==> src/rtl/row_array_arbiter.sv <==
// Round-robin arbiter sharing a small row array among N_REQ requesters.
// After reset (or i_clear) every row is swept to INIT_VAL before any request is granted.
module row_array_arbiter #(
   parameter int          N_REQ    = 4,
   parameter int          ROWS     = 10,
   parameter int          WIDTH    = 10,
   parameter int unsigned INIT_VAL = 1,
   parameter int          AW       = $clog2(ROWS),
   parameter int          IW       = $clog2(N_REQ)
) (
   input  logic                   i_clk,
   input  logic                   i_rst,
   input  logic                   i_clear,
   input  logic [N_REQ-1:0]       i_req_valid,
   input  logic [N_REQ-1:0]       i_req_write,
   input  logic [N_REQ*AW-1:0]    i_req_addr,
   input  logic [N_REQ*WIDTH-1:0] i_req_wdata,
   output logic [N_REQ-1:0]       o_req_ready,
   output logic                   o_rsp_valid,
   output logic [IW-1:0]          o_rsp_id,
   output logic [WIDTH-1:0]       o_rsp_rdata,
   output logic                   o_rsp_err,
   output logic                   o_wr_err,
   output logic                   o_init_busy
);

   typedef enum logic {ST_INIT, ST_SERVE} state_t;

   localparam logic [WIDTH-1:0] INIT_W = WIDTH'(INIT_VAL);

   state_t           state_q, state_d;
   logic [AW-1:0]    sweepPtr_q, sweepPtr_d;
   logic [IW-1:0]    rrPtr_q, rrPtr_d;
   logic             busy_q, busy_d;
   logic             rspValid_q, rspValid_d;
   logic [IW-1:0]    rspId_q, rspId_d;
   logic [WIDTH-1:0] rspData_q, rspData_d;
   logic             rspErr_q, rspErr_d;
   logic             wrErr_q, wrErr_d;

   logic [WIDTH-1:0] mem_q [ROWS];
   logic             memWe;
   logic [AW-1:0]    memWaddr;
   logic [WIDTH-1:0] memWdata;

   logic             gntFound;
   logic [IW-1:0]    gntId;
   int               idx;
   logic [IW-1:0]    idxN;
   logic [AW-1:0]    selAddr;
   logic [WIDTH-1:0] selWdata;
   logic             selWrite;
   logic             inRange;

   // Rotating priority scan starting at the round-robin pointer
   always_comb begin
      gntFound = 1'b0;
      gntId    = '0;
      idx      = 0;
      idxN     = '0;
      for (int i = 0; i < N_REQ; i++) begin
         idx = int'(rrPtr_q) + i;
         if (idx >= N_REQ) idx = idx - N_REQ;
         idxN = IW'(idx);
         if (!gntFound && i_req_valid[idxN]) begin
            gntFound = 1'b1;
            gntId    = idxN;
         end
      end
   end

   always_comb begin
      selAddr  = '0;
      selWdata = '0;
      selWrite = 1'b0;
      for (int k = 0; k < N_REQ; k++) begin
         if (gntId == IW'(k)) begin
            selAddr  = i_req_addr[k*AW +: AW];
            selWdata = i_req_wdata[k*WIDTH +: WIDTH];
            selWrite = i_req_write[k];
         end
      end
      inRange = ({1'b0, selAddr} < (AW+1)'(ROWS));
   end

   always_comb begin
      state_d     = state_q;
      sweepPtr_d  = sweepPtr_q;
      rrPtr_d     = rrPtr_q;
      o_req_ready = '0;
      memWe       = 1'b0;
      memWaddr    = sweepPtr_q;
      memWdata    = INIT_W;
      rspValid_d  = 1'b0;
      rspId_d     = '0;
      rspData_d   = '0;
      rspErr_d    = 1'b0;
      wrErr_d     = 1'b0;
      case (state_q)
         ST_INIT: begin
            memWe = 1'b1;
            if (sweepPtr_q == AW'(ROWS-1)) begin
               sweepPtr_d = '0;
               state_d    = ST_SERVE;
            end else begin
               sweepPtr_d = sweepPtr_q + 1'b1;
            end
         end
         ST_SERVE: begin
            // A clear pre-empts arbitration; the pointer is kept for after the sweep
            if (i_clear) begin
               state_d    = ST_INIT;
               sweepPtr_d = '0;
            end else if (gntFound) begin
               o_req_ready[gntId] = 1'b1;
               rrPtr_d = (gntId == IW'(N_REQ-1)) ? '0 : gntId + 1'b1;
               if (selWrite) begin
                  if (inRange) begin
                     memWe    = 1'b1;
                     memWaddr = selAddr;
                     memWdata = selWdata;
                  end else begin
                     wrErr_d = 1'b1;
                  end
               end else begin
                  rspValid_d = 1'b1;
                  rspId_d    = gntId;
                  rspErr_d   = !inRange;
                  rspData_d  = inRange ? mem_q[selAddr] : '0;
               end
            end
         end
         default: state_d = ST_INIT;
      endcase
      busy_d = (state_d == ST_INIT);
   end

   always_ff @(posedge i_clk or posedge i_rst) begin
      if (i_rst) begin
         state_q    <= ST_INIT;
         sweepPtr_q <= '0;
         rrPtr_q    <= '0;
         busy_q     <= 1'b1;
         rspValid_q <= 1'b0;
         rspId_q    <= '0;
         rspData_q  <= '0;
         rspErr_q   <= 1'b0;
         wrErr_q    <= 1'b0;
      end else begin
         state_q    <= state_d;
         sweepPtr_q <= sweepPtr_d;
         rrPtr_q    <= rrPtr_d;
         busy_q     <= busy_d;
         rspValid_q <= rspValid_d;
         rspId_q    <= rspId_d;
         rspData_q  <= rspData_d;
         rspErr_q   <= rspErr_d;
         wrErr_q    <= wrErr_d;
      end
   end

   // Storage itself is not reset; the sweep defines its contents
   always_ff @(posedge i_clk) begin
      if (memWe) mem_q[memWaddr] <= memWdata;
   end

   assign o_rsp_valid = rspValid_q;
   assign o_rsp_id    = rspId_q;
   assign o_rsp_rdata = rspData_q;
   assign o_rsp_err   = rspErr_q;
   assign o_wr_err    = wrErr_q;
   assign o_init_busy = busy_q;

endmodule

==> config.mk <==
export PLATFORM = asap7
export DESIGN_NAME = row_array_arbiter
export DESIGN_NICKNAME = d
export VERILOG_FILES = /design/src/rtl/row_array_arbiter.sv
export SDC_FILE = /design/constraint.sdc
export NUM_CORES = 1
export LEC_CHECK = 0
export ABC_AREA = 1
export BUFFER_PORTS_ARGS = -buffer_cell BUFx2_ASAP7_75t_R
export CELL_PAD_IN_SITES_DETAIL_PLACEMENT = 0
export CELL_PAD_IN_SITES_GLOBAL_PLACEMENT = 1
export CORE_MARGIN = 1
export CORE_UTILIZATION = 48
export CORNER = BC
export DETAILED_ROUTE_END_ITERATION = 12
export PLACE_DENSITY = 0.94
export SLEW_MARGIN = 20
export SYNTH_ARGS = -nofsm -noshare
export SYNTH_HDL_FRONTEND = slang
export SYNTH_SLANG_ARGS = --single-unit
==> constraint.sdc <==
# times in ps, capacitances in fF
create_clock -name i_clk -period 550 [get_ports i_clk]
set_input_delay 110 -clock i_clk [delete_from_list [all_inputs] [get_ports i_clk]]
set_output_delay 110 -clock i_clk [all_outputs]
set_load 3 [all_outputs]
* Word level (Yosys, flattened, before mapping) *
Memories as Yosys holds them, arrays and structs flattened.
Index checks and enable logic that the tools add are counted.

storage, ports and cells
  register bits = 23
  bits in writable memories = 100
  input port bits = 67
  output and inout bits = 20
  word-level logic and storage cells = 131
  memories kept = 1

memories
  memory  depth  width  read ports  clocked after memory_dff  write ports  line  text
  mem_q   10     10     1           0                         1            41    logic [WIDTH-1:0] mem_q [ROWS];

operators by class
  add/subtract/negate cells = 9
  order comparisons = 11
  equal/unequal tests = 5
  mux-type cells = 83
  bitwise operators = 3
  reductions and logical operators = 10

operators with widths
  operator                                                            number
  2-to-1 mux 10 bit                                                   14
  2-to-1 mux 4 bit                                                    14
  2-to-1 mux 1 bit                                                    34
  2-to-1 mux 2 bit                                                    13
  less-than comparator 2 x 3 -> 1 bit (second input constant)         5
  greater-or-equal comparator 3 bit (second input constant)           3
  binary-select mux 1 bit (select 2 bit)                              4
  one-hot mux 4 bit (2 select lines)                                  1
  subtractor 2 x 1 -> 2 bit (second input constant)                   4
  adder 2 x 2 -> 3 bit (second input constant)                        2
  adder 4 x 1 -> 4 bit (second input constant)                        1
  equality test 2 bit (second input constant)                         2
  equality test 4 bit (second input constant)                         1
  logical AND 1 bit                                                   4
  zero test 1 bit                                                     4
  less-than comparator 4 bit (second input constant)                  1
  one-hot mux 1 bit (2 select lines)                                  2
  adder 2 x 1 -> 3 bit (second input constant)                        1
  greater-or-equal comparator 2 x 3 -> 1 bit (second input constant)  1
  inverter 1 bit                                                      3
  AND reduction 3 bit                                                 1
  adder 2 x 1 -> 2 bit (second input constant)                        1
  demux 1 bit (select 2 bit)                                          1
  equality test 2 x 1 -> 1 bit (second input constant)                1
  other kinds (3)                                                     3

* Depth between registers and ports, before layout *
Gate-level depths: netlist of the first run.

  word-level depth = 27
  depth in mapped cells = 22
  mapped depth without buffers = 19

* Worst setup path before layout of the first run *
OpenSTA, ideal clock, no wires.

  kind = input port to flip-flop
  start point = input port i_req_valid[1]
  end point = memory mem_q[2][0]
  setup time = 15.3 ps
  arrival time = 438.3 ps
  data required time = 534.7 ps
  path slack = 96.4 ps
  cell stages on the path = 20
  buffers on the path = 3
  cells stage by stage = INVx1 > NOR2x2 > NOR2x1 > NAND2x2 > NOR2x1 > NAND2x2 > NAND2x2 > NAND2x1 > BUFx4f > BUFx4f > NAND3x2 > OAI21x1 > OAI21x1 > NOR2x2 > NAND2x1 > OAI21x1 > NAND2x1 > BUFx3 > OAI21x1 > NAND2x1

between the ends
  cells in the longest elaborated chain, start to end = 25
  elaborated cells on any way between the ends = 56
  those cells by class = order compare: 1; eq/ne: 3; mux: 45; reduce/logical: 7

RTL lines
  what                                    line  text
  start, declared                         14    input logic [N_REQ-1:0] i_req_valid,
  binary-select mux 1 bit (select 2 bit)  65    if (!gntFound && i_req_valid[idxN]) begin
  2-to-1 mux 1 bit (not written as such)  65
  2-to-1 mux 1 bit                        65
  zero test 1 bit                         65
  logical AND 1 bit                       65
  2-to-1 mux 1 bit                        65
  zero test 1 bit                         65
  logical AND 1 bit                       65
  [... 9 more ...]                        --
  less-than comparator 4 bit              83    inRange = ({1'b0, selAddr} < (AW+1)'(ROWS));
  2-to-1 mux 1 bit                        118   if (inRange) begin
  2-to-1 mux 1 bit                        117   if (selWrite) begin
  2-to-1 mux 1 bit                        114   end else if (gntFound) begin
  2-to-1 mux 1 bit                        111   if (i_clear) begin
  one-hot mux 1 bit (2 select lines)      99    case (state_q)
  2-to-1 mux 1 bit                        164   if (memWe) mem_q[memWaddr] <= memWdata;
  2-to-1 mux 1 bit (not written as such)  164
  end, declared                           41

Parallel ways exist; a longest one is shown, timed or not. The select of a mux whose other input is x is not followed.

* Worst setup path after layout of the first run *
  start point = register rrPtr_q[0]
  end point = memory mem_q[9][3]

between the ends
  cells in the longest elaborated chain, start to end = 27
  elaborated cells on any way between the ends = 71
  those cells by class = add/sub: 7; order compare: 5; eq/ne: 3; mux: 49; reduce/logical: 7

RTL lines
  what                                                           line  text
  start, declared                                                33    logic [IW-1:0] rrPtr_q, rrPtr_d;
  start signal, assigned                                         152   rrPtr_q <= rrPtr_d;
  branches (longest 27 deep; another with adder 2 x 1 -> 3 bit)  --

Several ways; the timed one is not identified. The select of a mux whose other input is x is not followed.

==> results.sh, run 1 <==
export IMPL_vias=8846
export IMPL_syn_to_final_growth_pct=11.2
export IMPL_crit_top_cell="NOR2x1"
export IMPL_synth_warnings=1
export IMPL_numCtsBuffers=17
export IMPL_worst_pin_slew_ps=156
export IMPL_period_minus_slack_ps=508
export IMPL_synth_area_sq_um=128
export IMPL_synth_seq_cells=123
export IMPL_yosys_area_top_type="DFFHQNx1"
export IMPL_tns_ps=0
export IMPL_finalHoldViolCount=0
export IMPL_cts_setup_buffers=0
export IMPL_holdBufCountCts=0
export IMPL_synth_top_area_share=0.228
export IMPL_io_buffers=86
export IMPL_dp_slack_ps=21.3
export IMPL_grt_use_m4=0.0311
export IMPL_diodes=0
export IMPL_final_nets=1203
export IMPL_initial_utilization=0.486
export IMPL_setup_viol=0
export IMPL_hold_class="reg -> reg"
export IMPL_grt_usage=0.0935
export IMPL_cts_sinks=123
export IMPL_clk_latency_ps=64
export IMPL_dp_hpwl_um=1830
export IMPL_routedWlPerCell_um=2.01
export IMPL_grt_pass1_vias=8241
export IMPL_drtPass1Iterations=6
export IMPL_ys_seq_area_frac=0.296
export IMPL_grt_util_m2=0.214
export IMPL_finalWeightedCongestion=0.570
export IMPL_final_area_sq_um=142
export IMPL_final_cells=1269
export IMPL_grt_max_degree=51
export IMPL_cts_path_max_buffers=2
export IMPL_cp_end_kind="register"
export IMPL_ys_types=30
export IMPL_period_share=0.923
export IMPL_avgViaCountPerCell=6.97
export IMPL_crit_fanout=11
export IMPL_crit_type="reg -> reg"
export IMPL_placed_area_sq_um=136
export IMPL_fmax_mhz=1970
export IMPL_grt_pass1_wl_um=4060
export IMPL_clock_root_buffer="BUFx4"
export IMPL_drc=0
export IMPL_start_kind="register"
export IMPL_cts_resized_gates=0
export IMPL_arrival_ps=565
export IMPL_synthFlopType="DFFHQNx1"
export IMPL_cts_tree="done"
export IMPL_syn_avg_cell_area_sq_um=0.122
export IMPL_cts_reportedPaths_clkPinSlew_ps=12
export IMPL_htreeDepth=4
export IMPL_synthTopCellsByArea="DFFHQNx1 (23%), OAI21x1 (16%), NAND3x1 (12%)"
export IMPL_die_w_um=18.3
export IMPL_syn_inst=1045
export IMPL_top_usage_layer="M2"
export IMPL_core_area_sq_um=263
export IMPL_worstReg2RegStart="rrPtr_q[0]"
export IMPL_rows=60
export IMPL_m3_usage=0.189
export IMPL_drive_above_1_share=0.180
export IMPL_crit_chain="BUFx3 > AND2x2 > NOR2x1 > NOR2x1 > NOR2x2 > NAND2x1 > AOI22x1 > OAI21x1 > NOR2x1 > NOR2x1 > NAND2x1 > BUFx3 > NOR2x1 > AOI21x1 > NOR2x1 > NAND2x1 > INVx1 > NAND2x2 > OAI21x1"
export IMPL_boundaryPins=87
export IMPL_critPathMaxStageDelay_ps=78
export IMPL_fin_ws_ps=42.3
export IMPL_crit_required_ps=607
export IMPL_skew_ps=5.60
export IMPL_startpoint="rrPtr_q[0]"
export IMPL_ys_top_cells_by_count="OAI21x1 (177), INVx1 (171), NAND2x1 (139)"
export IMPL_rsz0062_at_grt="false"
export IMPL_status="complete, no violations"
export IMPL_drt_initial_drc_count=177
export IMPL_synthArstFlopShare=0.187
export IMPL_wl_um=2550
export IMPL_synth_most_common_cell="OAI21x1"
export IMPL_grt_remaining_overflow=0
export IMPL_slew_headroom=0.512
export IMPL_hold_path_startpoint="mem_q[3][9]"
export IMPL_die_h_um=18.3
export IMPL_detail_route_antenna_nets=0
export IMPL_dpl_cell_count=1237
export IMPL_die_area_sq_um=336
export IMPL_critPathSlowestCell="DFFASRHQNx1"
export IMPL_max_cap_viol_count=0
export IMPL_drv_slew=0
## through the flow
step	util	hold WS (ps)
2_1_floorplan	-	40.8
3_3_place_gp	0.518	41.3
3_5_place_dp	0.518	41.7
4_1_cts	0.540	42.2
5_1_grt	0.540	43.7
6_report	0.540	42.0
## registers in the layout, indices dropped and copies added, names as in the netlist
signal	cells
mem_q	100
o_rsp_rdata	10
sweepPtr_q	4
o_rsp_id	2
rrPtr_q	2
o_init_busy	1
o_rsp_err	1
o_rsp_valid	1
o_wr_err	1
state_q	1
## layer usage
| layer | vias to the layer above | routed length (um) |
|---|---|---|
| M1 | 3509 | - |
| M2 | 4777 | 947 |
| M3 | 496 | 1270 |
| M4 | 60 | 270 |
| M5 | 2 | 52 |
| M6 | 2 | 0 |
| M7 | - | 5 |
## layout by cell type (no fill, tap or decap), drive strengths merged
cell type,Yosys,final
AO221,11,11
AOI21,49,49
OAI21,177,177
AOI22,4,4
AOI221,3,3
AO32,9,9
AND3,10,10
NOR2,99,99
NAND2,149,149
TIEHI,1,23
AO22,3,3
XOR2,3,3
DFFHQN,100,100
INV,174,175
BUF,72,153
DFFASRHQN,23,23
AND2,26,26
NAND3,93,93
NOR3,8,8
AO21,30,30
OR4,1,1
## critical path: cells and delay by family, from the launching register on
kind	cells	cell delay [ps]
AO/OA/AOI/OAI	4	106
buffers and inverters	3	91
flip-flops	1	78
AND/OR/NAND/NOR	12	212
## worst paths after layout
kind	endpoint	slack (ps)	cells past startpoint
max in group asynchronous	o_init_busy	408	2
max	mem_q[9][3]	42	19
min in group asynchronous	o_rsp_rdata[1]	83	2
max reg2reg	mem_q[9][3]	42	19
min reg2reg	mem_q[3][9]	42	3
min	mem_q[3][9]	42	3
## cell type report
type / instances / area, sq um
Inverter: 174 / 7.65
Timing Repair Buffer: 122 / 10.1
Fill cell: 1368 / 121
Clock buffer: 31 / 5.74
Sequential cell: 123 / 37.9
Tie cell: 23 / 1.01
Clock inverter: 1 / 0.0729
Tap cell: 120 / 3.50
Multi-Input combinational cell: 675 / 76.2
## cells by family after synthesis
logic type                after synthesis  synth area share
and+or+nand+nor                       386             0.331
AOI/OAI and AO/OA                     286             0.260
buffers and inverters                 246             0.109
DFF                                   123             0.296
xor gates and xnor gates                3           0.00376
other                                   1          0.000342
Power of run 1 is left out: the tool's default activity adds up to more than one toggle a clock period on the data nets, which glitch-free logic cannot reach.
==> run 2: changes to the inputs <==
--- a/config.mk
+++ b/config.mk
@@ -5,7 +5,6 @@
 export SDC_FILE = /design/constraint.sdc
 export NUM_CORES = 1
 export LEC_CHECK = 0
-export ABC_AREA = 1
 export BUFFER_PORTS_ARGS = -buffer_cell BUFx2_ASAP7_75t_R
 export CELL_PAD_IN_SITES_DETAIL_PLACEMENT = 0
 export CELL_PAD_IN_SITES_GLOBAL_PLACEMENT = 1
==> results.sh, run 2 <==
export IMPL_status="complete, no violations"
export IMPL_synth_area_sq_um=101
export IMPL_drive_above_1_share=0.291
export IMPL_grt_max_degree=51
export IMPL_syn_to_final_growth_pct=10.3
export IMPL_finalHoldViolCount=0
export IMPL_vias=7217
export IMPL_io_buffers=86
export IMPL_hold_class="reg -> reg"
export IMPL_grt_pass1_wl_um=3290
export IMPL_power_density_nw_per_um2=18900
export IMPL_synth_top_area_share=0.288
export IMPL_max_vdd_ir_drop_mv=4.90
export IMPL_fill_cells=1021
export IMPL_avgViaCountPerCell=7.79
export IMPL_routedWlPerCell_um=2.25
export IMPL_crit_required_ps=596
export IMPL_crit_type="in -> reg"
export IMPL_synth_seq_cells=123
export IMPL_period_share=0.761
export IMPL_cts_sinks=123
export IMPL_tns_ps=0
export IMPL_crit_fanout=22
export IMPL_boundaryPins=87
export IMPL_htreeDepth=4
export IMPL_dpl_cell_count=895
export IMPL_core_area_sq_um=207
export IMPL_largest_register="mem_q"
export IMPL_cts_setup_buffers=0
export IMPL_wl_um=2090
export IMPL_grt_remaining_overflow=0
export IMPL_grt_pass1_vias=6331
export IMPL_cts_resized_gates=0
export IMPL_drtPass1Iterations=4
export IMPL_drv_slew=0
export IMPL_die_area_sq_um=273
export IMPL_drc=0
export IMPL_final_common_cell="DFFHQNx1"
export IMPL_arrival_ps=464
export IMPL_skew_ps=3.57
export IMPL_holdBufCountCts=0
export IMPL_period_minus_slack_ps=419
export IMPL_synthFlopType="DFFHQNx1"
export IMPL_rsz0062_at_grt="false"
export IMPL_cts_tree="done"
export IMPL_final_cell_mix="DFFHQNx1 (100), AND3x1 (90), BUFx2 (86)"
export IMPL_syn_avg_cell_area_sq_um=0.136
export IMPL_cts_path_max_buffers=2
export IMPL_drt_initial_drc_count=179
export IMPL_power_mw=2.11
export IMPL_clk_latency_ps=63
export IMPL_die_h_um=16.5
export IMPL_numCtsBuffers=17
export IMPL_ys_seq_area_frac=0.374
export IMPL_p_leak_nw=61.6
export IMPL_final_cells=927
export IMPL_start_kind="primary input"
export IMPL_yosys_area_top_type="DFFHQNx1"
export IMPL_slew_headroom=0.542
export IMPL_synth_warnings=1
export IMPL_diodes=0
export IMPL_cts_reportedPaths_clkPinSlew_ps=13
export IMPL_dp_hpwl_um=1460
export IMPL_cp_end_kind="register"
export IMPL_initial_utilization=0.490
export IMPL_synthArstFlopShare=0.187
export IMPL_die_w_um=16.5
export IMPL_rows=53
export IMPL_grt_usage=0.0922
export IMPL_final_nets=875
export IMPL_synthTopCellsByArea="DFFHQNx1 (29%), DFFASRHQNx1 (8.6%), AND3x1 (7.8%)"
export IMPL_ys_top_cells_by_count="DFFHQNx1 (100), AND3x1 (90), AO21x1 (57)"
export IMPL_fin_util=0.540
export IMPL_ys_types=44
export IMPL_clock_root_buffer="BUFx4"
export IMPL_max_cap_viol_count=0
export IMPL_largest_reg_flops=100
export IMPL_detail_route_antenna_nets=0
export IMPL_syn_inst=743
export IMPL_setup_viol=0
export IMPL_synth_most_common_cell="DFFHQNx1"
export IMPL_fmax_mhz=2390
export IMPL_finalWeightedCongestion=0.595
export IMPL_worst_pin_slew_ps=147
[run 2: critical path: stages]
cell and delay, ps:
BUFx2 15, AND2x2 16, AO21x1 13, AO221x1 63
AO211x2 38, AND2x2 29, AO221x2 35, AO221x1 71
NOR2x2 46, OAI21x1 16
[run 2: report_power, final]
part	switching (mW)	internal [mW]
logic	0.602	0.451
clock network	0.167	0.210
registers	0.109	0.573
[run 2: cell type report]
cell class / count / area [sq um] / share of cell area
Clock buffer: 19 / 3.78 / 0.0338
Clock inverter: 13 / 1.75 / 0.0157
Inverter: 49 / 2.16 / 0.0193
Multi-Input combinational cell: 501 / 55.2 / 0.494
Sequential cell: 123 / 37.9 / 0.339
Tap cell: 106 / 3.09 / 0.0277
Tie cell: 23 / 1.01 / 0.00900
Timing Repair Buffer: 93 / 6.94 / 0.0621
[run 2: stage by stage]
stage | worst slack (ps) | hold WS, ps | instance area (sq um)
floorplan | 188 | 33.4 | 102
detailed placement | 79.1 | 34.4 | 106
global placement | 80.7 | 34.2 | 106
global route | 118 | 36.0 | 112
finish | 131 | 34.4 | 112
CTS | 130 | 34.7 | 112
[run 2: worst paths after layout]
kind | from | end | slack, ps | cells after the start
max | i_req_valid[0] | mem_q[9][3] | 131 | 10
max in group asynchronous | i_rst | o_init_busy | 407 | 2
min | mem_q[9][4] | mem_q[9][4] | 34 | 1
min in group asynchronous | i_rst | o_rsp_rdata[9] | 83 | 2
max reg2reg | rrPtr_q[1] | mem_q[9][3] | 137 | 9
min reg2reg | mem_q[9][4] | mem_q[9][4] | 34 | 1
[run 2: layer usage]
layer	part of all wire	wire, um	vias to the layer above	track usage
M1	-	-	2814	-
M2	0.39	815	3871	0.222
M3	0.47	986	485	0.174
M4	0.12	245	47	0.0318
M5	0.019	39	0	0.0243
M6	0	0	0	0
M7	0	0	-	0
[run 2: logic make-up after synthesis]
logic type	count (synthesis)	synth area share
buffers and inverters	118	0.0815
and+or+nand+nor	232	0.218
other	1	0.000431
AOI/OAI and AO/OA	268	0.325
DFF	123	0.374
xor gates and xnor gates	1	0.00158
No activity file was read; power rests on OpenSTA's default activity.
==> run 3: changes to the inputs <==
==> constraint.sdc (replaced) <==
# times in ps, capacitances in fF
create_clock -name i_clk -period 410 [get_ports i_clk]
set_input_delay 82 -clock i_clk [delete_from_list [all_inputs] [get_ports i_clk]]
set_output_delay 82 -clock i_clk [all_outputs]
set_load 3 [all_outputs]
==> results.sh, run 3 (same netlist as run 2, synthesis figures left out) <==
export IMPL_rr_worst_depth=8
export IMPL_power_switching_mw=1.16
export IMPL_max_cap_viol_count=0
export IMPL_die_h_um=16.5
export IMPL_hold_class="reg -> reg"
export IMPL_period_minus_slack_ps=352
export IMPL_p_comb_frac=0.517
export IMPL_arrival_ps=401
export IMPL_max_vdd_ir_drop_mv=6.35
export IMPL_crit_top_cell="OAI21x1"
export IMPL_drt_initial_drc_count=238
export IMPL_status="complete, no violations"
export IMPL_skew_ps=3.86
export IMPL_whs_endpoint="mem_q[9][1]"
export IMPL_rsz0062_at_grt="false"
export IMPL_crit_chain="OA211x2 > OAI21x1 > AO211x2 > AO22x2 > AO21x1 > AO221x2 > NOR2x2 > OAI21x1"
export IMPL_drtPass1Iterations=4
export IMPL_boundaryPins=87
export IMPL_cts_reportedPaths_clkPinSlew_ps=12
export IMPL_core_area_sq_um=207
export IMPL_critPathMaxStageDelay_ps=56
export IMPL_grt_remaining_overflow=0
export IMPL_crit_fanout=22
export IMPL_final_cell_mix="DFFHQNx1 (100), AND3x1 (90), BUFx2 (87)"
export IMPL_syn_to_final_growth_pct=10.8
export IMPL_finalHoldViolCount=0
export IMPL_period_share=0.858
export IMPL_crit_type="reg -> reg"
export IMPL_htreeDepth=4
export IMPL_cts_setup_buffers=0
export IMPL_p_leak_nw=62.4
export IMPL_io_buffers=86
export IMPL_finalWeightedCongestion=0.563
export IMPL_drv_slew=0
export IMPL_routedWlPerCell_um=2.30
export IMPL_grt_usage=0.0963
export IMPL_rows=53
export IMPL_drive_above_1_share=0.302
export IMPL_critPathSlowestCell="AO221x2"
export IMPL_r2r_slack_ps=58
export IMPL_grt_max_degree=51
export IMPL_die_w_um=16.5
export IMPL_worstReg2RegStart="rrPtr_q[1]"
export IMPL_cts_sinks=123
export IMPL_crit_required_ps=459
export IMPL_holdBufCountCts=0
export IMPL_slew_headroom=0.543
export IMPL_detail_route_antenna_nets=0
export IMPL_cts_path_max_buffers=2
export IMPL_switching_share=0.409
export IMPL_crit_family="compound AO/OA/AOI/OAI gates"
export IMPL_startpoint="rrPtr_q[1]"
export IMPL_wl_um=2160
export IMPL_fin_util=0.542
export IMPL_seq_power_share=0.323
export IMPL_clock_root_buffer="BUFx4"
export IMPL_hold_path_startpoint="mem_q[9][1]"
export IMPL_tns_ps=0
export IMPL_worst_path_stages=8
export IMPL_largest_register="mem_q"
export IMPL_dp_hpwl_um=1500
export IMPL_final_common_cell="DFFHQNx1"
export IMPL_die_area_sq_um=273
export IMPL_start_kind="register"
export IMPL_grt_pass1_vias=6657
export IMPL_diodes=0
export IMPL_avgViaCountPerCell=7.85
export IMPL_power_density_nw_per_um2=25200
export IMPL_clk_latency_ps=62
export IMPL_r2r_end="mem_q[4][8]"
export IMPL_largest_reg_flops=100
export IMPL_final_nets=891
export IMPL_worst_pin_slew_ps=146
export IMPL_internal_power_mw=1.67
export IMPL_hold_depth=1
export IMPL_numCtsBuffers=17
export IMPL_grt_pass1_wl_um=3450
export IMPL_clkPwrFrac=0.160
export IMPL_setup_viol=0
export IMPL_vias=7390
export IMPL_initial_utilization=0.490
export IMPL_cp_end_kind="register"
export IMPL_fmax_mhz=2840
export IMPL_cts_tree="done"
export IMPL_drc=0
export IMPL_cts_resized_gates=0
export IMPL_crit_buf_inv=0
==> run 3: changes by cell type in the layout (fill, tap and decap cells not counted), moves of 3 or more <==
cell    change
INVx6       -5
INVx4       -4
BUFx6f      +3
BUFx4f      +3
INVx3       +4
BUFx3      +13
==> run 3: worst max path at each step <==
stage | to | slack (ps)
3_5_place_dp | mem_q[4][5] | 16
2_1_floorplan | mem_q[8][1] | 76
4_1_cts | mem_q[4][5] | 65
6_report | mem_q[4][8] | 58
3_3_place_gp | mem_q[4][7] | 20
5_1_grt | mem_q[4][8] | 50
==> run 3: per-layer routing <==
| metal | GRT usage | routed length [um] | up-vias |
|---|---|---|---|
| M7 | 0 | 0 | - |
| M6 | 0 | 0 | 0 |
| M5 | 0.0215 | 36 | 0 |
| M4 | 0.0364 | 269 | 49 |
| M3 | 0.179 | 1020 | 477 |
| M2 | 0.235 | 841 | 4020 |
| M1 | - | - | 2844 |
==> run 3: final cells by class <==
cell class / count / area, sq um
clock buffers: 22 / 3.89
clock inverters: 8 / 0.583
fillers: 1048 / 94.8
inverters: 49 / 2.16
multi-input cells: 501 / 55.2
flip-flops and latches: 123 / 37.9
well taps: 106 / 3.09
tie cells: 23 / 1.01
repair buffers: 109 / 8.51
==> run 3: worst register-to-register path, stage by stage, from the launching register on <==
cell	delay [ps]
DFFASRHQNx1	53
OA211x2	31
OAI21x1	40
AO211x2	39
AO22x2	25
AO21x1	35
AO221x2	57
NOR2x2	43
OAI21x1	15
==> run 3: power groups by stage <==
stage / Combinational [mW] / Sequential [mW] / Clock, mW
2_1_floorplan: 1.38 / 0.908 / 0
3_3_place_gp: 1.44 / 0.926 / 0
3_5_place_dp: 1.45 / 0.929 / 0
4_1_cts: 1.45 / 0.916 / 0.454
5_1_grt: 1.52 / 0.927 / 0.470
6_report: 1.46 / 0.916 / 0.454
==> run 3: metrics by stage <==
stage                     area (sq um)  cells  power (mW)  hold slack (ps)  worst slack (ps)
final                              112    941        2.83             34.6              58.1
after global routing               112    941        2.92             35.8              50.4
after CTS                          112    941        2.82             34.9              65.3
after detailed placement           108    911        2.38             34.6              16.2
after global placement             108    911        2.37             34.2              19.8
after floorplan                    102    765        2.29             33.4              75.6
